`src/rtl/ps2_send_pkg.sv`:
```
// Shared definitions for the PS/2 host-to-device transmitter.
package ps2_send_pkg;

  typedef enum logic [2:0] {
    ST_IDLE      = 3'd0,
    ST_INHIBIT   = 3'd1,
    ST_REQ       = 3'd2,
    ST_SEND      = 3'd3,
    ST_ACK       = 3'd4,
    ST_WAIT_IDLE = 3'd5
  } state_t;

  // Full frame on the wire: start, 8 data, parity, stop.
  localparam int FRAME_BITS = 11;
  localparam int DATA_BITS  = 8;
  // Falling edge on which the device's ACK is sampled.
  localparam int ACK_EDGE   = 11;
  // The start bit is driven in REQ, so only the rest of the frame is shifted.
  localparam int SHIFT_BITS = FRAME_BITS - 1;

  // Shift-register image sent LSB first: data, odd parity, stop.
  function automatic logic [SHIFT_BITS-1:0] build_frame(input logic [DATA_BITS-1:0] data);
    return {1'b1, ~^data, data};
  endfunction

endpackage

```
`src/rtl/ps2_send_negedge_det.sv`:
```
// Synchronizes the raw PS/2 clock and flags its falling edge for one cycle.
module ps2_send_negedge_det (
  input  logic clk,
  input  logic i_sclr,
  input  logic i_line,
  output logic o_sync,
  output logic o_fall_en
);

  logic [2:0] sync_q;

  // Two synchronizer stages plus one history stage; idle line is pulled up.
  always_ff @(posedge clk) begin
    if (i_sclr) sync_q <= 3'b111;
    else        sync_q <= {sync_q[1:0], i_line};
  end

  assign o_sync    = sync_q[1];
  assign o_fall_en = sync_q[2] & ~sync_q[1];

endmodule

```
`src/rtl/ps2_send.sv`:
```
// PS/2 host-to-device command transmitter driving open-drain enables.
//
// state      | meaning
// -----------+-----------------------------------------------------------
// IDLE       | lines released, waiting for a byte request
// INHIBIT    | host holds the PS/2 clock low
// REQ        | clock and data both low for one cycle (request-to-send)
// SEND       | device clocks; data, parity and stop change on each fall
// ACK        | sample the device ACK on the next falling edge
// WAIT_IDLE  | wait for both lines high, then report done
module ps2_send #(
  parameter int INHIBIT_CYCLES = 5000,
  parameter int TIMEOUT_CYCLES = 750000
) (
  input  logic       clk,
  input  logic       i_sclr,
  input  logic       i_ps2_clk,
  input  logic       i_ps2_dat,
  input  logic       i_byte_en,
  input  logic [7:0] i_byte,
  output logic       o_busy,
  output logic       o_ps2_clk_oe,
  output logic       o_ps2_dat_oe,
  output logic       o_done,
  output logic       o_err
);

  import ps2_send_pkg::*;

  localparam int IW = $clog2(INHIBIT_CYCLES + 1);
  localparam int TW = $clog2(TIMEOUT_CYCLES + 1);
  localparam logic [IW-1:0] INHIBIT_LOAD = IW'(INHIBIT_CYCLES - 1);
  localparam logic [TW-1:0] TIMEOUT_LOAD = TW'(TIMEOUT_CYCLES - 1);
  // Edge count already seen when the stop-bit edge arrives.
  localparam logic [3:0]    LAST_SEND_EDGE = 4'(ACK_EDGE - 2);

  state_t                  state_q, state_d;
  logic [SHIFT_BITS-1:0]   frame_q, frame_d;
  logic [IW-1:0]           icnt_q, icnt_d;
  logic [TW-1:0]           tcnt_q, tcnt_d;
  logic [3:0]              ecnt_q, ecnt_d;
  logic                    dat_oe_q, dat_oe_d;
  logic                    done_q, done_d;
  logic                    err_q, err_d;
  logic [1:0]              dat_sync_q;
  logic                    clk_sync;
  logic                    fall_en;
  logic                    dat_sync;

  ps2_send_negedge_det u_clk_det (
    .clk      (clk),
    .i_sclr   (i_sclr),
    .i_line   (i_ps2_clk),
    .o_sync   (clk_sync),
    .o_fall_en(fall_en)
  );

  // Two-stage synchronizer for the PS/2 data line.
  always_ff @(posedge clk) begin
    if (i_sclr) dat_sync_q <= 2'b11;
    else        dat_sync_q <= {dat_sync_q[0], i_ps2_dat};
  end

  assign dat_sync = dat_sync_q[1];

  // State and datapath registers.
  always_ff @(posedge clk) begin
    if (i_sclr) begin
      state_q  <= ST_IDLE;
      frame_q  <= '0;
      icnt_q   <= '0;
      tcnt_q   <= '0;
      ecnt_q   <= '0;
      dat_oe_q <= 1'b0;
      done_q   <= 1'b0;
      err_q    <= 1'b0;
    end else begin
      state_q  <= state_d;
      frame_q  <= frame_d;
      icnt_q   <= icnt_d;
      tcnt_q   <= tcnt_d;
      ecnt_q   <= ecnt_d;
      dat_oe_q <= dat_oe_d;
      done_q   <= done_d;
      err_q    <= err_d;
    end
  end

  // Next-state, counters and line control.
  always_comb begin
    state_d  = state_q;
    frame_d  = frame_q;
    icnt_d   = icnt_q;
    tcnt_d   = tcnt_q;
    ecnt_d   = ecnt_q;
    dat_oe_d = dat_oe_q;
    done_d   = 1'b0;
    err_d    = err_q;
    case (state_q)
      ST_IDLE: begin
        if (i_byte_en) begin
          state_d  = ST_INHIBIT;
          frame_d  = build_frame(i_byte);
          icnt_d   = INHIBIT_LOAD;
          ecnt_d   = '0;
          err_d    = 1'b0;
          dat_oe_d = 1'b0;
        end
      end
      ST_INHIBIT: begin
        if (icnt_q == '0) begin
          state_d  = ST_REQ;
          dat_oe_d = 1'b1;
        end else begin
          icnt_d = icnt_q - 1'b1;
        end
      end
      ST_REQ: begin
        state_d = ST_SEND;
        tcnt_d  = TIMEOUT_LOAD;
      end
      ST_SEND, ST_ACK: begin
        if (tcnt_q == '0) begin
          // Device stalled: release everything and report failure directly.
          state_d  = ST_IDLE;
          dat_oe_d = 1'b0;
          done_d   = 1'b1;
          err_d    = 1'b1;
        end else begin
          tcnt_d = tcnt_q - 1'b1;
          if (fall_en) begin
            ecnt_d = ecnt_q + 1'b1;
            if (state_q == ST_SEND) begin
              dat_oe_d = ~frame_q[0];
              frame_d  = frame_q >> 1;
              if (ecnt_q == LAST_SEND_EDGE) state_d = ST_ACK;
            end else begin
              err_d   = dat_sync;
              state_d = ST_WAIT_IDLE;
            end
          end
        end
      end
      ST_WAIT_IDLE: begin
        if (clk_sync && dat_sync) begin
          state_d = ST_IDLE;
          done_d  = 1'b1;
        end
      end
      default: state_d = ST_IDLE;
    endcase
  end

  assign o_busy       = (state_q != ST_IDLE);
  assign o_ps2_clk_oe = (state_q == ST_INHIBIT) || (state_q == ST_REQ);
  assign o_ps2_dat_oe = dat_oe_q;
  assign o_done       = done_q;
  assign o_err        = err_q;

endmodule

```
`config.mk`:
```
export PLATFORM = asap7
export DESIGN_NAME = ps2_send
export DESIGN_NICKNAME = d
export VERILOG_FILES = /design/src/rtl/ps2_send_pkg.sv /design/src/rtl/ps2_send_negedge_det.sv /design/src/rtl/ps2_send.sv
export SDC_FILE = /design/constraint.sdc
export NUM_CORES = 1
export LEC_CHECK = 0
export ABC_CLOCK_PERIOD_IN_PS = 460
export BUFFER_PORTS_ARGS = -buffer_cell BUFx2_ASAP7_75t_R
export CAP_MARGIN = 20
export CORE_MARGIN = 1
export CORE_UTILIZATION = 42
export CORNER = BC
export CTS_CLUSTER_DIAMETER = 50
export DETAILED_ROUTE_END_ITERATION = 10
export SLEW_MARGIN = 20
export SYNTH_ARGS = -nofsm -noshare
export SYNTH_HDL_FRONTEND = slang
export SYNTH_SLANG_ARGS = --single-unit
```
`constraint.sdc`:
```
# times in ps, capacitances in fF
create_clock -name clk -period 460 [get_ports clk]
set_input_delay 69 -clock clk [delete_from_list [all_inputs] [get_ports clk]]
set_output_delay 69 -clock clk [all_outputs]
set_load 5 [all_outputs]
```
==> results.sh, run 1 <==
export IMPL_cts_buffers=9
export IMPL_post_cts_repair_setup_buffers=0
export IMPL_final_min_period_over_clock_period=0.6448
export IMPL_p_clk_frac=0.140
export IMPL_most_common_layout_cells="DFFHQNx1_ASAP7_75t_R (58), NAND2x1_ASAP7_75t_R (27), BUFx2_ASAP7_75t_R (27)"
export IMPL_power_per_cell_area_mw_per_mm2=19470
export IMPL_vias_in_the_first_global_route=2884
export IMPL_number_of_pins_with_negative_max_slew_slack_in_the_final_report=0
export IMPL_cts_num_sinks=58
export IMPL_compound_gate_portion_of_the_synthesized_area=0.2337
export IMPL_top_layer_used="M5"
export IMPL_cell_internal_pwr_w=0.0005984
export IMPL_rr_worst_depth=6
export IMPL_count_of_different_cell_masters_after_synthesis=37
export IMPL_crit_path_max_fanout=14
export IMPL_num_nets_final=371
export IMPL_critical_path_sink_type="flop"
export IMPL_rrSetupSlack_ps=163
export IMPL_hold_wc_path_type="reg2reg"
export IMPL_totalWireLength_microns=807
export IMPL_outcome="finished, final reports clean"
export IMPL_power_share_switching=0.3909
export IMPL_post_cts_hold_buffer_count=0
export IMPL_cp_slowest_stage_delay_ps=63
export IMPL_worst_path_buf_inv=1
export IMPL_drive_above_1_share=0.3747
export IMPL_hold_violation_total_from_the_final_report=0
export IMPL_fmax_mhz=3371
export IMPL_number_of_synthesized_register_bits=58
export IMPL_total_leakage_power_nw=31.30
export IMPL_grt_setup_unrepaired="false"
export IMPL_grt_max_degree=27
export IMPL_worstSetupPathType="reg2reg"
export IMPL_area_delta_synth_final_pct=6.688
export IMPL_clock_skew_ps=3.613
export IMPL_synth_avg_cell_area_sq_um=0.1351
export IMPL_clock_pin_slew_on_the_worst_setup_and_hold_paths_ps=21
export IMPL_worst_setup_ep="o_ps2_dat_oe"
export IMPL_overall_global_routing_resource_usage=0.06495
export IMPL_cp_slowest_cell="DFFHQNx1_ASAP7_75t_R"
export IMPL_tightest_slew_ps=133.6
export IMPL_clockRootBuffer="BUFx2_ASAP7_75t_R"
export IMPL_fillers=561
export IMPL_pwr_share_seq=0.355
export IMPL_post_synth_xor_area_fraction=0.07799
export IMPL_synth_fa_ha_area_frac=0
export IMPL_avgViaCountPerCell=6.980
export IMPL_fin_total_pwr_w=0.0009824
export IMPL_die_h_microns=12.61
export IMPL_drt_antenna_violating_nets=0
export IMPL_io_buffers=17
export IMPL_detailroute_via_count=3078
export IMPL_final_setup_tns_ps=0
export IMPL_drc=0
export IMPL_netlist_area_sq_um=47.30
export IMPL_power_frac_comb=0.505
export IMPL_average_wire_per_standard_cell_microns=1.830
export IMPL_drt_initial_drc_count=93
export IMPL_max_cap_violations=0
export IMPL_die_width_microns=12.61
export IMPL_detailroute_wirelength_m3_microns=398
export IMPL_synthSimpleGateAreaFrac=0.2660
export IMPL_worst_ir_drop_vdd_mv=5.819
export IMPL_cts_tree="done"
export IMPL_grt_pass1_wl_microns=1337
export IMPL_cp_start_kind="flop"
export IMPL_m4_wirelength_microns=40
export IMPL_timing_critical_path_depth=6
export IMPL_finalWeightedCongestion=0.5428
export IMPL_family_of_cells_with_the_greatest_summed_delay_on_the_critical_path="compound AO/OA/AOI/OAI gates"
export IMPL_regToRegStartpoint="state_q[1]"
export IMPL_path_cells="INVx1, OR3x1, AOI21x1, AOI221x1, OA211x2, OA21x2"
export IMPL_clk_latency_ps=45
export IMPL_dpl_hpwl_microns=554.9
export IMPL_number_of_buffers_on_the_longest_clock_path=2
export IMPL_netSwitchingPower_w=0.0003840
export IMPL_timing_final_setup_violations=0
export IMPL_worst_slew_margin_rel=0.5826
export IMPL_crit_reg2reg_capture="o_ps2_dat_oe"
export IMPL_yosysWarnings=1
export IMPL_critical_path_required_ps=505
export IMPL_floorplan_die_area_sq_um=159.0
export IMPL_number_of_instances_resized_during_post_cts_repair=0
export IMPL_num_rows=39
export IMPL_timing_critical_path_from="state_q[1]"
export IMPL_initial_utilization=0.4244
export IMPL_synth_comb_area_leader="simple AND/OR/NAND/NOR gates"
export IMPL_synthesis_nets=363
export IMPL_final_period_minus_worst_setup_slack_ps=296.6
export IMPL_syn_instance_count=350
export IMPL_coreArea_sq_um=111.5
export IMPL_worstPathArrival_ps=341
export IMPL_cts_max_level=3
export IMPL_dr_pass1_iters=2
export IMPL_ioPinCount=18
export IMPL_antenna_cells_inserted=0
export IMPL_layout_cells_most_common="DFFHQNx1_ASAP7_75t_R"
export IMPL_synth_yosys_seq_area_share=0.3576
export IMPL_globalRoute_totalOverflow=0
export IMPL_m2Wirelength_microns=344
[synthesized netlist by cell type, drive strengths merged]
master / n / area share
AND2: 11 / 0.020
AOI211: 6 / 0.022
XOR2: 3 / 0.010
AND3: 18 / 0.036
INV: 24 / 0.023
NOR3: 1 / 0.0034
AOI21: 12 / 0.030
DFFHQN: 58 / 0.36
OAI21: 4 / 0.0099
AOI221: 2 / 0.0086
XNOR2: 20 / 0.068
OR2: 8 / 0.015
AO31: 1 / 0.0049
OR3: 6 / 0.011
OA31: 1 / 0.0046
AND5: 12 / 0.037
OA21: 21 / 0.045
AO21: 28 / 0.052
BUF: 21 / 0.042
OR4: 4 / 0.0086
AO32: 1 / 0.0025
OA22: 2 / 0.0062
OA211: 18 / 0.044
AND4: 20 / 0.046
AO221: 1 / 0.0031
NOR2: 19 / 0.036
NAND2: 28 / 0.053
[power by group through the flow]
stage	Clock, W	Sequential, W	Combinational [W]
floorplan	0	0.000340	0.000488
global placement	0	0.000357	0.000493
detailed placement	0	0.000357	0.000494
CTS	0.000141	0.000349	0.000496
global route	0.000148	0.000353	0.000518
finish	0.000138	0.000349	0.000496
[state kept, by name, indices dropped and copies added, names as in the netlist]
signal and cells:
o_err 1, tcnt_q 20, state_q 3, o_done 1
dat_sync_q 2, frame_q 10, o_ps2_dat_oe 1, icnt_q 13
u_clk_det.sync_q 3, ecnt_q 4
[worst min path at each step]
stage / to / from / cells past startpoint
finish: u_clk_det.sync_q[1] / u_clk_det.sync_q[0] / 1
detailed placement: dat_sync_q[1] / dat_sync_q[0] / 1
CTS: dat_sync_q[1] / dat_sync_q[0] / 1
floorplan: dat_sync_q[1] / dat_sync_q[0] / 1
global route: dat_sync_q[0] / i_ps2_dat / 2
global placement: dat_sync_q[1] / dat_sync_q[0] / 1
[kinds of logic after synthesis]
group,count (synthesis)
AO/OA/AOI/OAI,97
buffers and inverters,45
XOR/XNOR,23
flip-flops,58
AND/OR/NAND/NOR,127
[through the flow]
step	instances	setup slack (ps)	instance area (sq um)	hold slack, ps	util
2_1_floorplan	350	235.7	47.30	30.38	-
3_3_place_gp	425	166.6	48.92	31.16	0.4389
3_5_place_dp	425	163.1	48.92	31.15	0.4389
4_1_cts	441	165.5	50.46	31.36	0.4528
5_1_grt	441	153.5	50.46	31.47	0.4528
6_report	441	163.4	50.46	30.50	0.4528
[layout make-up]
cell class                      count  area [sq um]  area share
Multi-Input combinational cell    247         27.32      0.5415
Sequential cell                    58         16.91      0.3352
Tap cell                           78         2.274     0.04507
Timing Repair Buffer               18         1.327     0.02629
Clock buffer                       16         1.545     0.03063
Inverter                           24         1.079     0.02138
[metal layers]
metal | vias up | GRT usage
M7 | - | 0
M2 | 1690 | 0.1443
M4 | 24 | 0.02738
M1 | 1266 | -
M3 | 98 | 0.1252
M6 | 0 | 0
M5 | 0 | 0.02192
No activity file was read; power rests on OpenSTA's default activity.
==> run 2, diff against run 1 <==
--- a/config.mk
+++ b/config.mk
@@ -5,7 +5,7 @@
 export SDC_FILE = /design/constraint.sdc
 export NUM_CORES = 1
 export LEC_CHECK = 0
-export ABC_CLOCK_PERIOD_IN_PS = 460
+export ABC_CLOCK_PERIOD_IN_PS = 260
 export BUFFER_PORTS_ARGS = -buffer_cell BUFx2_ASAP7_75t_R
 export CAP_MARGIN = 20
 export CORE_MARGIN = 1
==> constraint.sdc (replaced) <==
# times in ps, capacitances in fF
create_clock -name clk -period 260 [get_ports clk]
set_input_delay 39 -clock clk [delete_from_list [all_inputs] [get_ports clk]]
set_output_delay 39 -clock clk [all_outputs]
set_load 5 [all_outputs]
==> results.sh, run 2 (synthesis gave the netlist of run 1 again) <==
export IMPL_family_of_cells_with_the_greatest_summed_delay_on_the_critical_path="buffers and inverters"
export IMPL_rr_worst_depth=6
export IMPL_post_cts_repair_setup_buffers=0
export IMPL_die_width_microns=12.61
export IMPL_crit_reg2reg_capture="state_q[0]"
export IMPL_placement_cell_area_sq_um=50.40
export IMPL_area_delta_synth_final_pct=10.39
export IMPL_max_cap_violations=0
export IMPL_final_setup_tns_ps=0
export IMPL_grt_setup_unrepaired="false"
export IMPL_dr_pass1_iters=3
export IMPL_number_of_pins_with_negative_max_slew_slack_in_the_final_report=0
export IMPL_fin_area_sq_um=52.21
export IMPL_cts_buffers=9
export IMPL_num_rows=39
export IMPL_drt_antenna_violating_nets=0
export IMPL_cp_slowest_cell="DFFHQNx1_ASAP7_75t_R"
export IMPL_power_frac_comb=0.517
export IMPL_worst_ir_drop_vdd_mv=12.77
export IMPL_cts_tree="done"
export IMPL_cp_start_kind="flop"
export IMPL_m4_wirelength_microns=54
export IMPL_power_share_switching=0.3793
export IMPL_worstSetupPathType="reg2out"
export IMPL_p_clk_frac=0.154
export IMPL_clk_latency_ps=46
export IMPL_coreArea_sq_um=111.5
export IMPL_number_of_flip_flops_under_the_largest_register_name=20
export IMPL_worstPathArrival_ps=211
export IMPL_grt_max_degree=23
export IMPL_hold_violation_total_from_the_final_report=0
export IMPL_clock_skew_ps=3.397
export IMPL_drive_above_1_share=0.4026
export IMPL_overall_global_routing_resource_usage=0.06672
export IMPL_hold_wc_path_type="in2reg"
export IMPL_cell_internal_pwr_w=0.001128
export IMPL_average_wire_per_standard_cell_microns=1.799
export IMPL_fmax_mhz=4006
export IMPL_num_nets_final=389
export IMPL_total_leakage_power_nw=33.38
export IMPL_final_period_minus_worst_setup_slack_ps=249.6
export IMPL_number_of_buffers_on_the_longest_clock_path=2
export IMPL_timing_final_setup_violations=0
export IMPL_io_buffers=17
export IMPL_drt_initial_drc_count=54
export IMPL_initial_utilization=0.4244
export IMPL_antenna_cells_inserted=0
export IMPL_largest_register="tcnt_q"
export IMPL_clock_pin_slew_on_the_worst_setup_and_hold_paths_ps=21
export IMPL_power_per_cell_area_mw_per_mm2=34800
export IMPL_fillers=575
export IMPL_detailroute_wirelength_m3_microns=402
export IMPL_final_core_utilization=0.4685
export IMPL_drc=0
export IMPL_clockRootBuffer="BUFx2_ASAP7_75t_R"
export IMPL_regToRegStartpoint="tcnt_q[1]"
export IMPL_path_cells="INVx1, OR3x1, BUFx3, NAND2x1, BUFx2"
export IMPL_hold_path_startpoint="i_ps2_clk"
export IMPL_dpl_hpwl_microns=591.8
export IMPL_critical_path_sink_type="primary output"
export IMPL_detailroute_via_count=3150
export IMPL_most_common_layout_cells="DFFHQNx1_ASAP7_75t_R (58), BUFx2_ASAP7_75t_R (29), NAND2x1_ASAP7_75t_R (27)"
export IMPL_cts_max_level=3
export IMPL_outcome="finished, final reports clean"
export IMPL_worst_path_buf_inv=3
export IMPL_floorplan_die_area_sq_um=159.0
export IMPL_grt_pass1_wl_microns=1370
export IMPL_finalWeightedCongestion=0.5690
export IMPL_layout_cells_most_common="DFFHQNx1_ASAP7_75t_R"
export IMPL_die_h_microns=12.61
export IMPL_final_instance_count_excl_fill=458
export IMPL_avgViaCountPerCell=6.878
export IMPL_layout_top_registers="tcnt_q: 20 flops, icnt_q: 13 flops, frame_q: 10 flops"
export IMPL_cts_num_sinks=58
export IMPL_netSwitchingPower_w=0.0006891
export IMPL_numPlacedInstances=442
export IMPL_pwr_share_seq=0.329
export IMPL_vias_in_the_first_global_route=3018
export IMPL_final_min_period_over_clock_period=0.9602
export IMPL_m2Wirelength_microns=340
export IMPL_totalWireLength_microns=824
export IMPL_critical_path_required_ps=221
export IMPL_hold_depth=2
export IMPL_tightest_slew_ps=69.06
export IMPL_hold_end="u_clk_det.sync_q[0]"
export IMPL_ioPinCount=18
export IMPL_cp_slowest_stage_delay_ps=57
export IMPL_globalRoute_totalOverflow=0
export IMPL_crit_path_max_fanout=8
export IMPL_rrSetupSlack_ps=27
export IMPL_worst_slew_margin_rel=0.7842
-- run 2: changes by cell type in the layout (fill, tap and decap cells not counted), sizes merged --
cell | previous run | this run
BUF | 34 | 51
-- run 2: worst max-delay path by stage --
stage	startpoint	to	slack, ps	cells after the start
after floorplan	tcnt_q[0]	state_q[0]	36	7
after global placement	tcnt_q[1]	state_q[0]	30	6
after detailed placement	tcnt_q[1]	state_q[0]	27	6
after CTS	state_q[1]	o_ps2_clk_oe	9	5
after global routing	state_q[1]	o_ps2_clk_oe	0.4	5
final	state_q[1]	o_ps2_clk_oe	10	5
-- run 2: final cells by class --
class	count	area, sq um	share of cell area
Multi-Input combinational cell	247	27.32	0.5233
Sequential cell	58	16.91	0.3239
Timing Repair Buffer	36	2.887	0.05529
Tap cell	78	2.274	0.04356
Clock buffer	15	1.735	0.03323
Inverter	24	1.079	0.02066
-- run 2: power groups by stage --
stage	combinational [W]	sequential (W)	clock, W
floorplan	0.000863	0.000601	0
global placement	0.000931	0.000612	0
detailed placement	0.000938	0.000612	0
CTS	0.000941	0.000597	0.000285
global route	0.000978	0.000604	0.000298
finish	0.000940	0.000597	0.000280
-- run 2: per-stage QoR --
| step | worst slack (ps) | hold slack (ps) | power, W |
|---|---|---|---|
| global placement | 29.85 | 30.87 | 0.001543 |
| floorplan | 35.68 | 30.38 | 0.001463 |
| CTS | 8.819 | 2.013 | 0.001823 |
| detailed placement | 26.87 | 30.80 | 0.001549 |
| finish | 10.35 | 5.964 | 0.001817 |
| global route | 0.4353 | 0.2341 | 0.001880 |
-- run 2: repair_timing --
| item | in CTS | in global routing |
|---|---|---|
| endpoints found under the hold margin | 0 | 1 |
| hold buffers | 0 | 1 |
| gates resized for setup | 0 | 0 |
-- run 2: layer usage --
metal	global-route usage	share of wire
M7	0	0
M6	0	0
M5	0.02574	0.032
M4	0.02565	0.066
M3	0.1278	0.49
M2	0.1484	0.41
==> run 3, diff against run 2 <==
--- a/config.mk
+++ b/config.mk
@@ -11,6 +11,7 @@
 export CORE_MARGIN = 1
 export CORE_UTILIZATION = 42
 export CORNER = BC
+export CTS_BUF_LIST = BUFx4_ASAP7_75t_R
 export CTS_CLUSTER_DIAMETER = 50
 export DETAILED_ROUTE_END_ITERATION = 10
 export SLEW_MARGIN = 20
==> results.sh, run 3 (synthesis gave the netlist of run 1 again) <==
export IMPL_grt_util_m3=0.1284
export IMPL_globalRoute_totalOverflow=0
export IMPL_layout_top_registers="tcnt_q: 20 flops, icnt_q: 13 flops, frame_q: 10 flops"
export IMPL_ioPinCount=18
export IMPL_final_min_period_over_clock_period=0.9537
export IMPL_final_core_utilization=0.4644
export IMPL_worstSetupPathType="reg2out"
export IMPL_clockRootBuffer="BUFx4_ASAP7_75t_R"
export IMPL_dr_pass1_iters=3
export IMPL_initial_utilization=0.4244
export IMPL_timing_final_setup_violations=0
export IMPL_floorplan_die_area_sq_um=159.0
export IMPL_hold_path_startpoint="i_ps2_dat"
export IMPL_area_delta_synth_final_pct=9.432
export IMPL_busiest_layer="M2"
export IMPL_worstPathArrival_ps=209
export IMPL_largest_register="tcnt_q"
export IMPL_coreArea_sq_um=111.5
export IMPL_number_of_buffers_on_the_longest_clock_path=2
export IMPL_final_setup_tns_ps=0
export IMPL_finalWeightedCongestion=0.5690
export IMPL_die_h_microns=12.61
export IMPL_antenna_cells_inserted=0
export IMPL_timing_critical_path_from="state_q[1]"
export IMPL_avgViaCountPerCell=6.864
export IMPL_num_nets_final=388
export IMPL_dpl_hpwl_microns=591.8
export IMPL_post_cts_repair_setup_buffers=0
export IMPL_cp_start_kind="flop"
export IMPL_grt_pass1_wl_microns=1377
export IMPL_totalWireLength_microns=827
export IMPL_final_period_minus_worst_setup_slack_ps=248.0
export IMPL_number_of_flip_flops_under_the_largest_register_name=20
export IMPL_worst_slew_margin_rel=0.7865
export IMPL_vias_in_the_first_global_route=3013
export IMPL_overall_global_routing_resource_usage=0.06732
export IMPL_grt_setup_unrepaired="false"
export IMPL_number_of_pins_with_negative_max_slew_slack_in_the_final_report=0
export IMPL_cts_num_sinks=58
export IMPL_hold_violation_total_from_the_final_report=0
export IMPL_regToRegStartpoint="tcnt_q[1]"
export IMPL_average_wire_per_standard_cell_microns=1.810
export IMPL_worst_ir_drop_vdd_mv=10.53
export IMPL_drt_initial_drc_count=61
export IMPL_max_cap_violations=0
export IMPL_drive_above_1_share=0.4011
export IMPL_num_rows=39
export IMPL_cts_tree="done"
export IMPL_clk_latency_ps=46
export IMPL_outcome="finished, final reports clean"
export IMPL_cts_max_level=3
export IMPL_layout_cells_most_common="DFFHQNx1_ASAP7_75t_R"
export IMPL_detailroute_via_count=3137
export IMPL_critical_path_required_ps=221
export IMPL_worst_setup_ep="o_ps2_clk_oe"
export IMPL_io_buffers=17
export IMPL_most_common_layout_cells="DFFHQNx1_ASAP7_75t_R (58), NAND2x1_ASAP7_75t_R (27), AO21x1_ASAP7_75t_R (26)"
export IMPL_drc=0
export IMPL_number_of_instances_resized_during_post_cts_repair=0
export IMPL_post_cts_hold_buffer_count=0
export IMPL_crit_reg2reg_capture="state_q[0]"
export IMPL_clock_skew_ps=2.726
export IMPL_rr_worst_depth=6
export IMPL_rrSetupSlack_ps=28
export IMPL_crit_path_max_fanout=8
export IMPL_fmax_mhz=4033
export IMPL_total_leakage_power_nw=32.91
export IMPL_tightest_slew_ps=68.33
export IMPL_hold_wc_path_type="in2reg"
export IMPL_power_per_cell_area_mw_per_mm2=34120
export IMPL_clock_pin_slew_on_the_worst_setup_and_hold_paths_ps=14
export IMPL_drt_antenna_violating_nets=0
export IMPL_critical_path_sink_type="primary output"
export IMPL_globalRoutem2Util=0.1488
export IMPL_die_width_microns=12.61
export IMPL_grt_max_degree=23
export IMPL_cts_buffers=9
export IMPL_use_m4=0.02565
==> run 3: routing by layer <==
layer  wire length (microns)  up-vias
M1                         -     1299
M2                       344     1690
M3                       401      120
M4                        53       28
M5                        28        0
M6                         0        0
M7                         0        -
==> run 3: how the worst min path moves through the flow <==
stage	to	depth (start not counted)	slack [ps]
6_report	dat_sync_q[0]	2	6
5_1_grt	dat_sync_q[0]	2	2
4_1_cts	dat_sync_q[0]	2	4
3_5_place_dp	dat_sync_q[1]	1	31
3_3_place_gp	u_clk_det.sync_q[1]	1	31
2_1_floorplan	dat_sync_q[1]	1	30
==> run 3: cell type report <==
cell class | count | area, sq um
tap | 78 | 2.274
timing repair buffer | 35 | 2.814
inverter | 24 | 1.079
clock inverter | 4 | 0.2333
clock buffer | 11 | 1.123
sequential | 58 | 16.91
fill | 578 | 59.69
multi-input combinational | 247 | 27.32
==> run 3: through the flow <==
step                hold WS (ps)  total power [W]  cells  setup slack (ps)  cell area [sq um]
finish                     5.959         0.001766    457             12.04              51.76
global route               1.504         0.001830    457             3.374              51.76
floorplan                  30.38         0.001463    350             35.68              47.30
global placement           30.87         0.001543    442             29.85              50.40
detailed placement         30.80         0.001549    442             26.87              50.40
CTS                        4.018         0.001773    457             11.03              51.76
==> run 3: report_power, final <==
| group | total [W] | leakage (nW) | switching (W) | internal, W |
|---|---|---|---|---|
| Combinational | 0.000940 | 22.7 | 0.000471 | 0.000469 |
| Sequential | 0.000600 | 9.29 | 0.0000966 | 0.000503 |
| Clock | 0.000226 | 0.968 | 0.000121 | 0.000105 |
==> run 3: worst max-delay path: stages (launching register included) <==
cell                  delay, ps
DFFHQNx1_ASAP7_75t_R         56
INVx1_ASAP7_75t_R            20
OR3x1_ASAP7_75t_R            28
BUFx3_ASAP7_75t_R            21
NAND2x1_ASAP7_75t_R          15
BUFx2_ASAP7_75t_R            22
